==> config.mk <==
export PLATFORM = ihp-sg13g2
export DESIGN_NAME = lsu_dmem_ctrl
export DESIGN_NICKNAME = d
export VERILOG_FILES = /design/src/rtl/lsu_dmem_ctrl.sv
export SDC_FILE = /design/constraint.sdc
export NUM_CORES = 1
export LEC_CHECK = 0
export ABC_CLOCK_PERIOD_IN_PS = 3200
export BUFFER_PORTS_ARGS = -buffer_cell sg13g2_buf_4
export CORE_UTILIZATION = 44
export CTS_CLUSTER_SIZE = 4
export DETAILED_ROUTE_END_ITERATION = 16
export PLACE_DENSITY_LB_ADDON = 0.08
export SYNTH_ARGS = -nofsm -noshare
export SYNTH_HDL_FRONTEND = slang
export SYNTH_SLANG_ARGS = --single-unit
==> constraint.sdc <==
create_clock -name clk -period 3.2 [get_ports clk]
set_input_delay 0 -clock clk [delete_from_list [all_inputs] [get_ports clk]]
set_output_delay 0 -clock clk [all_outputs]
set_load 0.01 [all_outputs]
==> src/rtl/lsu_dmem_ctrl.sv <==
// Load/store unit between the execute stage and a word-wide data memory.
// Define LSU_MISALIGNED_SPLIT_EN to allow misaligned accesses (split across two words when needed).
module lsu_dmem_ctrl #(
    parameter int XLEN      = 32,
    parameter int DMEM_SIZE = 4096,
    localparam int AW       = $clog2(DMEM_SIZE)
) (
    input  logic            clk,
    input  logic            rst_n,
    input  logic            req_valid,
    output logic            req_ready,
    input  logic            req_write,
    input  logic [XLEN-1:0] req_addr,
    input  logic [XLEN-1:0] req_wdata,
    input  logic [2:0]      req_width,
    input  logic            req_unsigned,
    output logic            resp_valid,
    output logic [XLEN-1:0] resp_rdata,
    output logic            resp_fault,
    output logic [AW-3:0]   mem_addr,
    output logic            mem_we,
    output logic            mem_re,
    output logic [3:0]      mem_be,
    output logic [XLEN-1:0] mem_wdata,
    input  logic [XLEN-1:0] mem_rdata
);

    // Handshake: a request is accepted on a rising edge where req_valid and
    // req_ready are both high; req_ready is high only in IDLE, and resp_valid
    // is a single-cycle pulse in DONE carrying resp_rdata/resp_fault.
    typedef enum logic [2:0] {
        S_IDLE = 3'd0,
        S_REQ0 = 3'd1,
        S_RSP0 = 3'd2,
        S_REQ1 = 3'd3,
        S_RSP1 = 3'd4,
        S_DONE = 3'd5
    } state_t;

    state_t state_q, state_d;

    logic [1:0]      req_off;
    logic [2:0]      req_size;
    logic [3:0]      size_mask;
    logic            width_ok;
    logic [XLEN:0]   last_byte;
    logic            out_of_range;
    logic            misaligned;
    logic            cross_raw;
    logic            req_fault;
    logic            req_cross;
    logic [7:0]      be_full;
    logic            accept;

    logic            wr_q;
    logic [1:0]      off_q;
    logic [AW-3:0]   waddr_q;
    logic [XLEN-1:0] wdata_q;
    logic [3:0]      be0_q;
    logic [3:0]      be1_q;
    logic [1:0]      width_q;
    logic            uns_q;
    logic            cross_q;
    logic            fault_q;
    logic [XLEN-1:0] result_q;
    logic [XLEN-1:0] result_ext;
    logic [5:0]      hi_shift;

    assign req_off = req_addr[1:0];
    assign accept  = (state_q == S_IDLE) && req_valid;

    always_comb begin
        req_size  = 3'd1;
        size_mask = 4'b0001;
        width_ok  = 1'b1;
        case (req_width)
            3'b000: begin req_size = 3'd1; size_mask = 4'b0001; end
            3'b001: begin req_size = 3'd2; size_mask = 4'b0011; end
            3'b010: begin req_size = 3'd4; size_mask = 4'b1111; end
            default: width_ok = 1'b0;
        endcase
    end

    // Wide add so addresses near the top of the 32-bit space cannot wrap.
    assign last_byte    = {1'b0, req_addr} + (XLEN+1)'(req_size) - (XLEN+1)'(1);
    assign out_of_range = last_byte >= (XLEN+1)'(DMEM_SIZE);
    assign misaligned   = ((req_width == 3'b001) && req_off[0]) ||
                          ((req_width == 3'b010) && (req_off != 2'b00));
    assign cross_raw    = ({2'b00, req_off} + {1'b0, req_size}) > 4'd4;
    assign be_full      = {4'b0000, size_mask} << req_off;

`ifdef LSU_MISALIGNED_SPLIT_EN
    assign req_fault = !width_ok || out_of_range;
    assign req_cross = cross_raw && width_ok;
`else
    assign req_fault = !width_ok || out_of_range || misaligned;
    assign req_cross = 1'b0;
`endif

    always_ff @(posedge clk or negedge rst_n) begin
        if (!rst_n) begin
            state_q  <= S_IDLE;
            wr_q     <= 1'b0;
            off_q    <= 2'b00;
            waddr_q  <= '0;
            wdata_q  <= '0;
            be0_q    <= 4'b0000;
            be1_q    <= 4'b0000;
            width_q  <= 2'b00;
            uns_q    <= 1'b0;
            cross_q  <= 1'b0;
            fault_q  <= 1'b0;
            result_q <= '0;
        end else begin
            state_q <= state_d;
            if (accept) begin
                wr_q     <= req_write;
                off_q    <= req_off;
                waddr_q  <= req_addr[AW-1:2];
                wdata_q  <= req_wdata;
                be0_q    <= be_full[3:0];
                be1_q    <= be_full[7:4];
                width_q  <= req_width[1:0];
                uns_q    <= req_unsigned;
                cross_q  <= req_cross;
                fault_q  <= req_fault;
                result_q <= '0;
            end else if (state_q == S_RSP0) begin
                result_q <= mem_rdata >> {off_q, 3'b000};
            end else if (state_q == S_RSP1) begin
                result_q <= result_q | (mem_rdata << hi_shift);
            end
        end
    end

    // Second-word bytes land above the 4-off bytes taken from the first word.
    assign hi_shift = 6'd32 - {1'b0, off_q, 3'b000};

    always_comb begin
        result_ext = result_q;
        case (width_q)
            2'b00: result_ext = uns_q ? {{(XLEN-8){1'b0}}, result_q[7:0]}
                                      : {{(XLEN-8){result_q[7]}}, result_q[7:0]};
            2'b01: result_ext = uns_q ? {{(XLEN-16){1'b0}}, result_q[15:0]}
                                      : {{(XLEN-16){result_q[15]}}, result_q[15:0]};
            default: result_ext = result_q;
        endcase
    end

    always_comb begin
        state_d    = state_q;
        req_ready  = 1'b0;
        resp_valid = 1'b0;
        resp_fault = 1'b0;
        resp_rdata = '0;
        mem_we     = 1'b0;
        mem_re     = 1'b0;
        mem_be     = 4'b0000;
        mem_addr   = '0;
        mem_wdata  = '0;
        case (state_q)
            S_IDLE: begin
                req_ready = 1'b1;
                if (req_valid) state_d = req_fault ? S_DONE : S_REQ0;
            end
            S_REQ0: begin
                mem_we    = wr_q;
                mem_re    = !wr_q;
                mem_addr  = waddr_q;
                mem_be    = be0_q;
                mem_wdata = wdata_q << {off_q, 3'b000};
                if (!wr_q)        state_d = S_RSP0;
                else if (cross_q) state_d = S_REQ1;
                else              state_d = S_DONE;
            end
            S_RSP0: state_d = cross_q ? S_REQ1 : S_DONE;
            S_REQ1: begin
                mem_we    = wr_q;
                mem_re    = !wr_q;
                mem_addr  = waddr_q + (AW-2)'(1);
                mem_be    = be1_q;
                mem_wdata = wdata_q >> hi_shift;
                state_d   = wr_q ? S_DONE : S_RSP1;
            end
            S_RSP1: state_d = S_DONE;
            S_DONE: begin
                resp_valid = 1'b1;
                resp_fault = fault_q;
                resp_rdata = (fault_q || wr_q) ? '0 : result_ext;
                state_d    = S_IDLE;
            end
            default: state_d = S_IDLE;
        endcase
    end

endmodule

==> impl_summary.log, run 1 <==
INFO  metric synth_fp_nets = around 980
INFO  metric floorplan.core_area = about 28,000 µm²
INFO  metric hold_viol = 0
INFO  metric ctsRootBufferMaster = sg13g2_buf_8
INFO  metric grt_max_degree = 17
INFO  metric drt_pre_antenna_iters = 4
INFO  metric fraction_of_the_yosys_area_taken_by_sequential_cells = 35.10%
INFO  metric worst_ep_required_time = between 3000 and 4000 ps
INFO  metric register_share_of_total_power = between 40% and 50%
INFO  metric hold-worst-slack = around 20 ps
INFO  metric net-switching-power = 1.978 mW
INFO  metric share_of_the_synthesized_netlist_area_taken_by_xor_and_xnor_gates = under 10%
INFO  metric achievable-frequency = ~500 MHz
INFO  metric clockPowerShare = roughly 17%
INFO  metric top_level_ports = 187
INFO  metric synth_comb_area_leader = simple AND/OR/NAND/NOR gates
INFO  metric clock_tree.htree_level_count = 4
INFO  metric utilization_of_the_core_after_routing = 61.20%
INFO  metric syn_avg_cell_area = roughly 15 µm²
INFO  metric synth_seq_cells = 91
INFO  metric final_design_area_no_fill = roughly 17,000 µm²
INFO  metric synthDistinctLibCells = 33
INFO  metric post_synth_top_flop = sg13g2_dfrbpq_1
INFO  metric internal-power = 4.389 mW
INFO  metric placed_area = 15,280 µm²
INFO  metric start_util = 45.07%
INFO  metric die_h = 204.9 µm
INFO  metric crit_top_cell = sg13g2_buf_1
INFO  metric status = finished with violations
INFO  metric mostFrequentLayoutCells = 186 x sg13g2_buf_4, 109 x sg13g2_mux2_1, 91 x sg13g2_dfrbpq_1, 89 x sg13g2_nand2_1, 89 x sg13g2_buf_1
INFO  metric post_cts_resize_count = 0
INFO  metric dr_wl_metal4 = roughly 900 µm
INFO  metric worstPathMaxFanout = 8
INFO  metric n_antenna_cell = 0
INFO  metric routed_wirelength = 33.70 mm
INFO  metric fraction_of_layout_cells_with_a_size_suffix_above_1 = 18.04%
INFO  metric detailedPlace.worstSlack = 1573 ps
INFO  metric drt_iter0_drc = 451
INFO  metric port_buffers = approximately 190
INFO  metric final_cells = 1,153
INFO  metric p_leak = 824.8 nW
INFO  metric postCtsSetupBuffers = 0
INFO  metric worstSetupEndpointType = primary output
INFO  metric max-vdd-ir-drop = 12.13 mV
INFO  metric max-slew-margin-rel = 82.07%
INFO  metric rsz0062_at_grt = no
INFO  metric pin_slew_with_the_least_headroom_to_its_limit = 449.7 ps
INFO  metric crit_path_max_incr_delay = 230 ps
INFO  metric finalWorstSetupSlack = 1258 ps
INFO  metric yosys-mux-area-fraction = 15.57%
INFO  metric hpwlAfterDp = 26.80 mm
INFO  metric total_power = between 6 and 7 mW
INFO  metric flow.area_growth_from_synthesis = 35.80%
INFO  metric period_share = 60.69%
INFO  metric worstPathArrival = approximately 1900 ps
INFO  metric die-width = between 200 and 250 µm
INFO  metric groute.usage.overall = a little over a tenth
INFO  metric clk_pin_slew_worst_paths = 30 ps
INFO  metric pwr_density_cell = 369.2 nW/µm²
INFO  metric well_tap_count = 0
INFO  metric failed_checks = max-fanout violations
INFO  metric cp_cell_sequence = buf_1 -> nand2b_1 -> or2_1 -> inv_1 -> nand3b_1 -> buf_1 -> buf_1 -> buf_1 -> a21oi_1 -> buf_4
INFO  metric global_route.overflow_total = 0
INFO  metric critPathKind = register to primary output
INFO  metric metal2Wirelength = 17.75 mm
INFO  metric swShare = 31.06%
INFO  metric final_common_cell = sg13g2_buf_4
INFO  metric gpl.final_weighted_congestion = 0.5557
INFO  metric via_count_of_the_first_global_routing_pass = roughly 7,500
INFO  metric combPwrFrac = 42.0%
INFO  metric drc = 0
INFO  metric cell_count_after_synthesis = approximately 870
INFO  metric worst_skew_pair.late_latency = 300 ps
INFO  metric timing.setup.tns = 0 ps
INFO  metric slowest_cell_on_the_critical_path = sg13g2_dfrbpq_1
INFO  metric total_number_of_vias = roughly 7,300
INFO  metric synth.yosys.warnings = 1
INFO  metric num-fill-cells = 1,469
INFO  metric floorplan.die_area = 41,980 µm²
INFO  metric grt_pass1_wl = 51.93 mm
INFO  metric clock_tree.buffer_depth = 2
INFO  metric route.detailed.vias_per_inst = 6.322
INFO  metric synth_compound_gate_area_share = 18.82%
INFO  metric simple_gate_portion_of_the_synthesized_area = 21.40%
INFO  metric num-nets-final = 1,254
INFO  metric cts-buffers-inserted = 17
INFO  metric grt_antenna_before_repair = 0
INFO  metric timing.final.max_slew_violations = 0
INFO  metric syn-cell-area = 12,700 µm²
INFO  metric pins_over_their_fanout_limit = 1
INFO  metric finalSetupViolations = 0
INFO  metric hold_path.class = input pin to register
INFO  metric post_drt_wl_per_cell = 29.23 µm
INFO  metric clock_sinks = 91
INFO  metric cts_tree = done
INFO  metric place_inst = 1,058
INFO  metric placement_rows = 44
INFO  metric timing.max_cap.violations = 0
INFO  metric metal3_wirelength = 15.04 mm
INFO  metric cts_hold_buf = 73
INFO  metric finClkSkew = 9.130 ps
INFO  metric antenna_nets_post_route = 0
INFO  metric critPathLaunchType = register
INFO  metric finalWorstPathRequiredPeriod = around 1900 ps
## critical path: cells and delay by family (launching register included)
kind            cells  cell delay (ps)
buf+inv             6              810
simple gates        3              480
flops               1              230
compound gates      1              110
## metal layers
| metal | vias up | global-route usage (%) | part of all wire [%] |
|---|---|---|---|
| Metal5 | - | 0 | 0.012 |
| Metal4 | 2 | 0 | 2.7 |
| Metal3 | 165 | 16.92 | 45 |
| Metal2 | 3384 | 26.99 | 53 |
| Metal1 | 3738 | - | - |
## state kept, by name, summed over array words and instances (netlist names)
name	count
wr_q	1
fault_q	1
be1_q	3
be0_q	4
uns_q	1
width_q	2
state_q	3
waddr_q	10
result_q	32
off_q	2
wdata_q	32
## power by group through the flow
| stage | clock network [mW] | logic (mW) | registers, mW |
|---|---|---|---|
| floorplan | 0 | 1.78 | 2.44 |
| global placement | 0 | 2.52 | 2.60 |
| detailed placement | 0 | 2.53 | 2.60 |
| CTS | 1.13 | 2.66 | 2.59 |
| global route | 1.18 | 2.91 | 2.64 |
| finish | 1.11 | 2.67 | 2.59 |
## path summary, 6_finish.rpt
| path | slack (ps) | to | cells past startpoint | start |
|---|---|---|---|---|
| worst max-delay path | 1260 | resp_rdata[27] | 10 | state_q[1] |
| worst min-delay path | 20 | result_q[31] | 5 | mem_rdata[31] |
| worst max register to register | 1320 | result_q[11] | 8 | state_q[1] |
| worst min register to register | 290 | off_q[1] | 2 | off_q[1] |
| max in group asynchronous | 2150 | wdata_q[11] | 5 | rst_n |
| min in group asynchronous | 290 | off_q[1] | 2 | rst_n |
## synth_stat cells (19+ instances only)
master             n  area, µm²
sg13g2_dfrbpq_1   91       4458
sg13g2_a221oi_1   28      406.4
sg13g2_nor2_1     58      420.9
sg13g2_buf_1      58      420.9
sg13g2_o21ai_1    58      526.2
sg13g2_nor3_1     28      254.0
sg13g2_mux2_1    109       1978
sg13g2_a21o_1     19      241.3
sg13g2_inv_1      26      141.5
sg13g2_buf_2      23      208.7
sg13g2_a21oi_1    81      734.8
sg13g2_nand2_1    89      645.9
sg13g2_a22oi_1    43      466.5
sg13g2_and2_1     36      326.6
sg13g2_nand3_1    23      208.7
## logic make-up after synthesis
kind of cell / Yosys count
mux: 109
flops: 91
buf+inv: 114
xor+xnor: 17
simple gates: 310
compound gates: 230
## layout make-up
cell class / count / area [µm²] / share of cell area [%]
timing repair buffer: 348 / 4538 / 26.31
clock inverter: 5 / 27.22 / 0.1578
multi-input combinational: 666 / 7334 / 42.52
sequential: 91 / 4458 / 25.85
inverter: 26 / 141.5 / 0.8205
clock buffer: 17 / 749.3 / 4.345
Note: power is estimated with default switching activity, not from simulation.
==> inputs of run 2 (changes only) <==
- ABC_CLOCK_PERIOD_IN_PS: 3200 -> 1900
- clock period: 3.2 -> 1.9 ns (I/O delays scaled with it)
==> impl_summary.log, run 2 (synthesized netlist as in run 1, its figures left out) <==
INFO  metric status = finished with violations
INFO  metric failed_checks = max-fanout violations
INFO  metric global_route.overflow_total = 0
INFO  metric antenna_nets_post_route = 0
INFO  metric port_buffers = about 190
INFO  metric cp_cell_sequence = buf_1 -> nor2_1 -> nand2_2 -> buf_1 -> buf_1 -> a221oi_1 -> nor3_1 -> dlygate4sd3_1
INFO  metric clock_sinks = slightly above 90
INFO  metric crit_path_max_incr_delay = 380 ps
INFO  metric finalWorstPathRequiredPeriod = ~1800 ps
INFO  metric final_common_cell = sg13g2_buf_4
INFO  metric cp.buffers_inverters = 4
INFO  metric via_count_of_the_first_global_routing_pass = 7,481
INFO  metric top_level_ports = 187
INFO  metric worst_path_dominant_cell_family = buffers and inverters
INFO  metric num-nets-final = 1,262
INFO  metric clock_tree.buffer_depth = 2
INFO  metric largestRegisters = result_q (32), wdata_q (32), waddr_q (10)
INFO  metric ctsRootBufferMaster = sg13g2_buf_8
INFO  metric worstPathMaxFanout = 8
INFO  metric crit_top_cell = sg13g2_buf_1
INFO  metric worst_ep_required_time = 2080 ps
INFO  metric slowest_cell_on_the_critical_path = sg13g2_dlygate4sd3_1
INFO  metric start_util = 45.07%
INFO  metric critical_path.reg2reg.startpoint = state_q[2]
INFO  metric finalSetupViolations = 0
INFO  metric grt_antenna_before_repair = 0
INFO  metric worst_skew_pair.late_latency = 290 ps
INFO  metric groute.usage.overall = between 10% and 20%
INFO  metric gpl.final_weighted_congestion = about 0.55
INFO  metric routed_wirelength = 34.27 mm
INFO  metric hpwlAfterDp = 27.35 mm
INFO  metric fraction_of_layout_cells_with_a_size_suffix_above_1 = 18.78%
INFO  metric worstPathArrival = 1960 ps
INFO  metric floorplan.core_area = between 20,000 and 30,000 µm²
INFO  metric period_share = a little over nine tenths
INFO  metric detailedPlace.worstSlack = around 360 ps
INFO  metric cts-buffers-inserted = 17
INFO  metric timing.max_cap.violations = 0
INFO  metric die_h = 204.9 µm
INFO  metric floorplan.die_area = 41,980 µm²
INFO  metric placement_rows = 44
INFO  metric pins_over_their_fanout_limit = 1
INFO  metric finalWorstSetupSlack = 120.3 ps
INFO  metric mostFrequentLayoutCells = 187 x sg13g2_buf_4, 109 x sg13g2_mux2_1, 96 x sg13g2_buf_1, 91 x sg13g2_dfrbpq_1, 88 x sg13g2_nand2_1
INFO  metric timing.final.max_slew_violations = 0
INFO  metric clock_tree.htree_level_count = 4
INFO  metric hold_viol = 0
INFO  metric grt_max_degree = 17
INFO  metric clk_pin_slew_worst_paths = 30 ps
INFO  metric total_number_of_vias = a little over 7,000
INFO  metric cts_tree = done
INFO  metric critPathKind = register to register
INFO  metric cp-startpoint = state_q[2]
INFO  metric achievable-frequency = 561.9 MHz
INFO  metric worstSetupEndpointType = register
INFO  metric post_drt_wl_per_cell = 29.52 µm
INFO  metric rsz0062_at_grt = no
INFO  metric n_antenna_cell = 0
INFO  metric pwr_density_cell = just over 600 nW/µm²
INFO  metric flow.area_growth_from_synthesis = 36.21%
INFO  metric grt_pass1_wl = 52.67 mm
INFO  metric drc = 0
INFO  metric drt_iter0_drc = about 440
INFO  metric max-slew-margin-rel = 81.32%
INFO  metric timing.setup.tns = 0 ps
INFO  metric p_leak = 811.9 nW
INFO  metric hold_path.class = input pin to register
INFO  metric critPathLaunchType = register
INFO  metric hold-worst-slack = 19.83 ps
INFO  metric die-width = about 200 µm
INFO  metric worstHoldStart = mem_rdata[22]
INFO  metric drt_pre_antenna_iters = 5
INFO  metric well_tap_count = 0
INFO  metric route.detailed.vias_per_inst = about 6.3
INFO  metric finClkSkew = around 5.3 ps
INFO  metric pin_slew_with_the_least_headroom_to_its_limit = 468.4 ps
INFO  metric max-vdd-ir-drop = 9.444 mV
## run 2: metrics by stage
| stage | power [mW] | cell area [µm²] | util [%] | instances |
|---|---|---|---|---|
| finish | 10.73 | 17300 | 61.39 | 1161 |
| floorplan | 7.107 | 12700 | - | 871 |
| global route | 11.36 | 17300 | 61.39 | 1161 |
| CTS | 10.76 | 17260 | 61.25 | 1159 |
| global placement | 8.642 | 15360 | 54.50 | 1068 |
| detailed placement | 8.688 | 15360 | 54.50 | 1068 |
## run 2: report_power, final
part | switching, mW | internal (mW)
sequential | 0.564 | 3.82
combinational | 2.19 | 2.29
clock | 0.593 | 1.27
## run 2: what timing repair did
action                                 in CTS  in global routing
endpoints found under the hold margin      68                  0
hold buffers                               69                  0
setup endpoints to repair                   0                 31
gates resized for setup                     0                  5
setup buffers                               0                  2
## run 2: final timing paths
path,endpoint,slack [ps],depth (start not counted)
setup / recovery,result_q[9],120,8
setup reg to reg,result_q[9],120,8
min in group asynchronous,wr_q,300,2
hold / removal,result_q[14],20,3
max in group asynchronous,result_q[8],1000,4
hold reg to reg,be0_q[2],290,2
## run 2: final cells by class
| type | count | area [µm²] |
|---|---|---|
| Clock buffer | 17 | 749.3 |
| Clock inverter | 5 | 27.22 |
| Fill cell | 1501 | 10880 |
| Inverter | 26 | 141.5 |
| Multi-Input combinational cell | 666 | 7350 |
| Sequential cell | 91 | 4458 |
| Timing Repair Buffer | 356 | 4574 |
## run 2: metal layers
layer | wire, µm | up-vias | part of all wire (%) | global-route usage (%)
Metal2 | 17500 | 3319 | 51 | 26.87
Metal4 | 1303 | 2 | 3.8 | 0.2862
Metal1 | - | 3751 | - | -
Metal5 | 27 | - | 0.079 | 0
Metal3 | 15450 | 198 | 45 | 17.30
## run 2: worst register-to-register path: stages, from the launching register on
cell                  delay [ps]
sg13g2_dfrbpq_1              210
sg13g2_buf_1                 140
sg13g2_nor2_1                150
sg13g2_nand2_2               160
sg13g2_buf_1                 200
sg13g2_buf_1                 170
sg13g2_a221oi_1              180
sg13g2_nor3_1                 70
sg13g2_dlygate4sd3_1         380
==> inputs of run 3 (changes only) <==
- MAX_ROUTING_LAYER: not set -> Metal4
==> impl_summary.log, run 3 (synthesized netlist as in run 1, its figures left out) <==
INFO  metric status = finished with violations
INFO  metric failed_checks = max-fanout violations
INFO  metric grt_pass1_wl = 52.77 mm
INFO  metric clock_sinks = slightly above 90
INFO  metric critical_path.reg2reg.startpoint = state_q[2]
INFO  metric achievable-frequency = 571.2 MHz
INFO  metric period_share = roughly 90%
INFO  metric clk_pin_slew_worst_paths = 30 ps
INFO  metric start_util = 45.07%
INFO  metric route.detailed.vias_per_inst = 6.228
INFO  metric drc = 0
INFO  metric p_leak = about 810 nW
INFO  metric n_antenna_cell = 0
INFO  metric cp_cell_sequence = buf_1 -> nor2_1 -> nand2_2 -> buf_1 -> buf_1 -> a221oi_1 -> nor3_1 -> dlygate4sd3_1
INFO  metric hpwlAfterDp = 27.35 mm
INFO  metric worstHoldEndpoint = result_q[31]
INFO  metric final_design_area_no_fill = 17,300 µm²
INFO  metric clock_tree.buffer_depth = 2
INFO  metric routed_wirelength = approximately 34 mm
INFO  metric pin_slew_with_the_least_headroom_to_its_limit = 472.3 ps
INFO  metric global_route.overflow_total = 0
INFO  metric well_tap_count = 0
INFO  metric finalWorstPathRequiredPeriod = 1751 ps
INFO  metric max-vdd-ir-drop = between 9 and 10 mV
INFO  metric floorplan.core_area = 28,180 µm²
INFO  metric global_route.usage.metal4 = less than 1%
INFO  metric timing.rr.end = result_q[12]
INFO  metric cts-buffers-inserted = 17
INFO  metric worst_skew_pair.late_latency = 300 ps
INFO  metric die_h = around 200 µm
INFO  metric cp.buffers_inverters = 4
INFO  metric crit_top_cell = sg13g2_buf_1
INFO  metric metal3_usage = 17.31%
INFO  metric use_metal2 = 26.88%
INFO  metric finalSetupViolations = 0
INFO  metric critPathLaunchType = register
INFO  metric antenna_nets_post_route = 0
INFO  metric gpl.final_weighted_congestion = 0.6893
INFO  metric mostFrequentLayoutCells = 187 x sg13g2_buf_4, 109 x sg13g2_mux2_1, 96 x sg13g2_buf_1, 91 x sg13g2_dfrbpq_1, 88 x sg13g2_nand2_1
INFO  metric rsz0062_at_grt = no
INFO  metric hold_path_depth = 5
INFO  metric max-slew-margin-rel = 81.16%
INFO  metric top_level_ports = 187
INFO  metric worst_path_dominant_cell_family = buffers and inverters
INFO  metric timing.max_cap.violations = 0
INFO  metric worstPathArrival = 1930 ps
INFO  metric port_buffers = 186
INFO  metric reg2reg_setup_slack = between 100 and 150 ps
INFO  metric drt_iter0_drc = 439
INFO  metric reg2regPathDepth = 8
INFO  metric via_count_of_the_first_global_routing_pass = approximately 7,500
INFO  metric timing.final.max_slew_violations = 0
INFO  metric placed_area = roughly 15,000 µm²
INFO  metric ctsRootBufferMaster = sg13g2_buf_8
INFO  metric pins_over_their_fanout_limit = 1
INFO  metric largestRegisters = result_q (32), wdata_q (32), waddr_q (10)
INFO  metric cts_tree = done
INFO  metric hold_viol = 0
INFO  metric final_common_cell = sg13g2_buf_4
INFO  metric worstHoldStart = mem_rdata[31]
INFO  metric drt_pre_antenna_iters = 4
INFO  metric slowest_cell_on_the_critical_path = sg13g2_dlygate4sd3_1
INFO  metric flow.area_growth_from_synthesis = 36.21%
INFO  metric grt-busiest-layer = Metal2
INFO  metric total_number_of_vias = 7,231
INFO  metric pwr_density_cell = 620.9 nW/µm²
INFO  metric num-nets-final = 1,262
INFO  metric timing.setup.tns = 0 ps
INFO  metric fraction_of_layout_cells_with_a_size_suffix_above_1 = 18.78%
INFO  metric grt_max_degree = 17
INFO  metric worst_ep_required_time = 2080 ps
INFO  metric floorplan.die_area = ~42,000 µm²
INFO  metric clock_tree.htree_level_count = 4
INFO  metric crit_path_max_incr_delay = a little under 400 ps
INFO  metric worstSetupEndpointType = register
INFO  metric hold_path.class = input pin to register
INFO  metric groute.usage.overall = between 10% and 20%
INFO  metric worstPathMaxFanout = 7
INFO  metric critPathKind = register to register
INFO  metric placement_rows = 44
INFO  metric finClkSkew = 4.514 ps
INFO  metric post_drt_wl_per_cell = between 20 and 30 µm
INFO  metric die-width = a little over 200 µm
INFO  metric grt_antenna_before_repair = 0
==> run 3: cell counts in the layout (fill, tap and decap cells not counted) <==
Identical to the previous run, type by type.
==> run 3: worst max-delay path by stage <==
stage	from	to	slack (ps)	cells after the start
2_1_floorplan	off_q[0]	result_q[23]	690	7
3_3_place_gp	req_addr[14]	state_q[2]	370	10
3_5_place_dp	req_addr[14]	fault_q	360	10
4_1_cts	state_q[2]	resp_rdata[10]	50	8
5_1_grt	state_q[1]	mem_addr[9]	20	8
6_report	state_q[2]	result_q[12]	150	8
==> run 3: layout make-up <==
cell class / instances / area (µm²)
Clock inverter: 5 / 27.22
Inverter: 26 / 141.5
Sequential cell: 91 / 4458
Multi-Input combinational cell: 666 / 7350
Fill cell: 1501 / 10880
Timing Repair Buffer: 356 / 4574
Clock buffer: 17 / 749.3
==> run 3: worst min-delay path, cell delays in order <==
cell	delay [ps]
sg13g2_buf_4	60
sg13g2_a21oi_1	70
sg13g2_a21oi_1	40
sg13g2_a22oi_1	70
sg13g2_inv_1	30
==> run 3: power breakdown <==
| group | switching [mW] | internal, mW | total (mW) |
|---|---|---|---|
| logic | 2.19 | 2.29 | 4.48 |
| clock network | 0.602 | 1.27 | 1.87 |
| registers | 0.568 | 3.82 | 4.39 |
| total | 3.36 | 7.38 | 10.7 |
==> run 3: per-stage QoR <==
| step | worst slack (ps) | hold WS [ps] | utilization, % | cells | total power [mW] |
|---|---|---|---|---|---|
| finish | 149.4 | 17.28 | 61.39 | 1161 | 10.74 |
| global route | 16.11 | 16.08 | 61.39 | 1161 | 11.37 |
| CTS | 46.45 | 0.3477 | 61.25 | 1159 | 10.76 |
| detailed placement | 357.0 | 192.0 | 54.50 | 1068 | 8.688 |
| global placement | 367.3 | 194.6 | 54.50 | 1068 | 8.642 |
| floorplan | 693.7 | 95.57 | - | 871 | 7.107 |
==> run 3: repair_timing <==
item                       in CTS  in global routing
hold buffers                   69                  0
setup buffers                   0                  2
hold endpoints to repair       68                  0
setup endpoints to repair       0                 32
resized for setup               0                  5
==> run 3: per-layer routing <==
layer,vias to the layer above,wire length [µm]
Metal1,3755,-
Metal2,3286,17600
Metal3,190,15480
Metal4,0,1195
Metal5,-,0
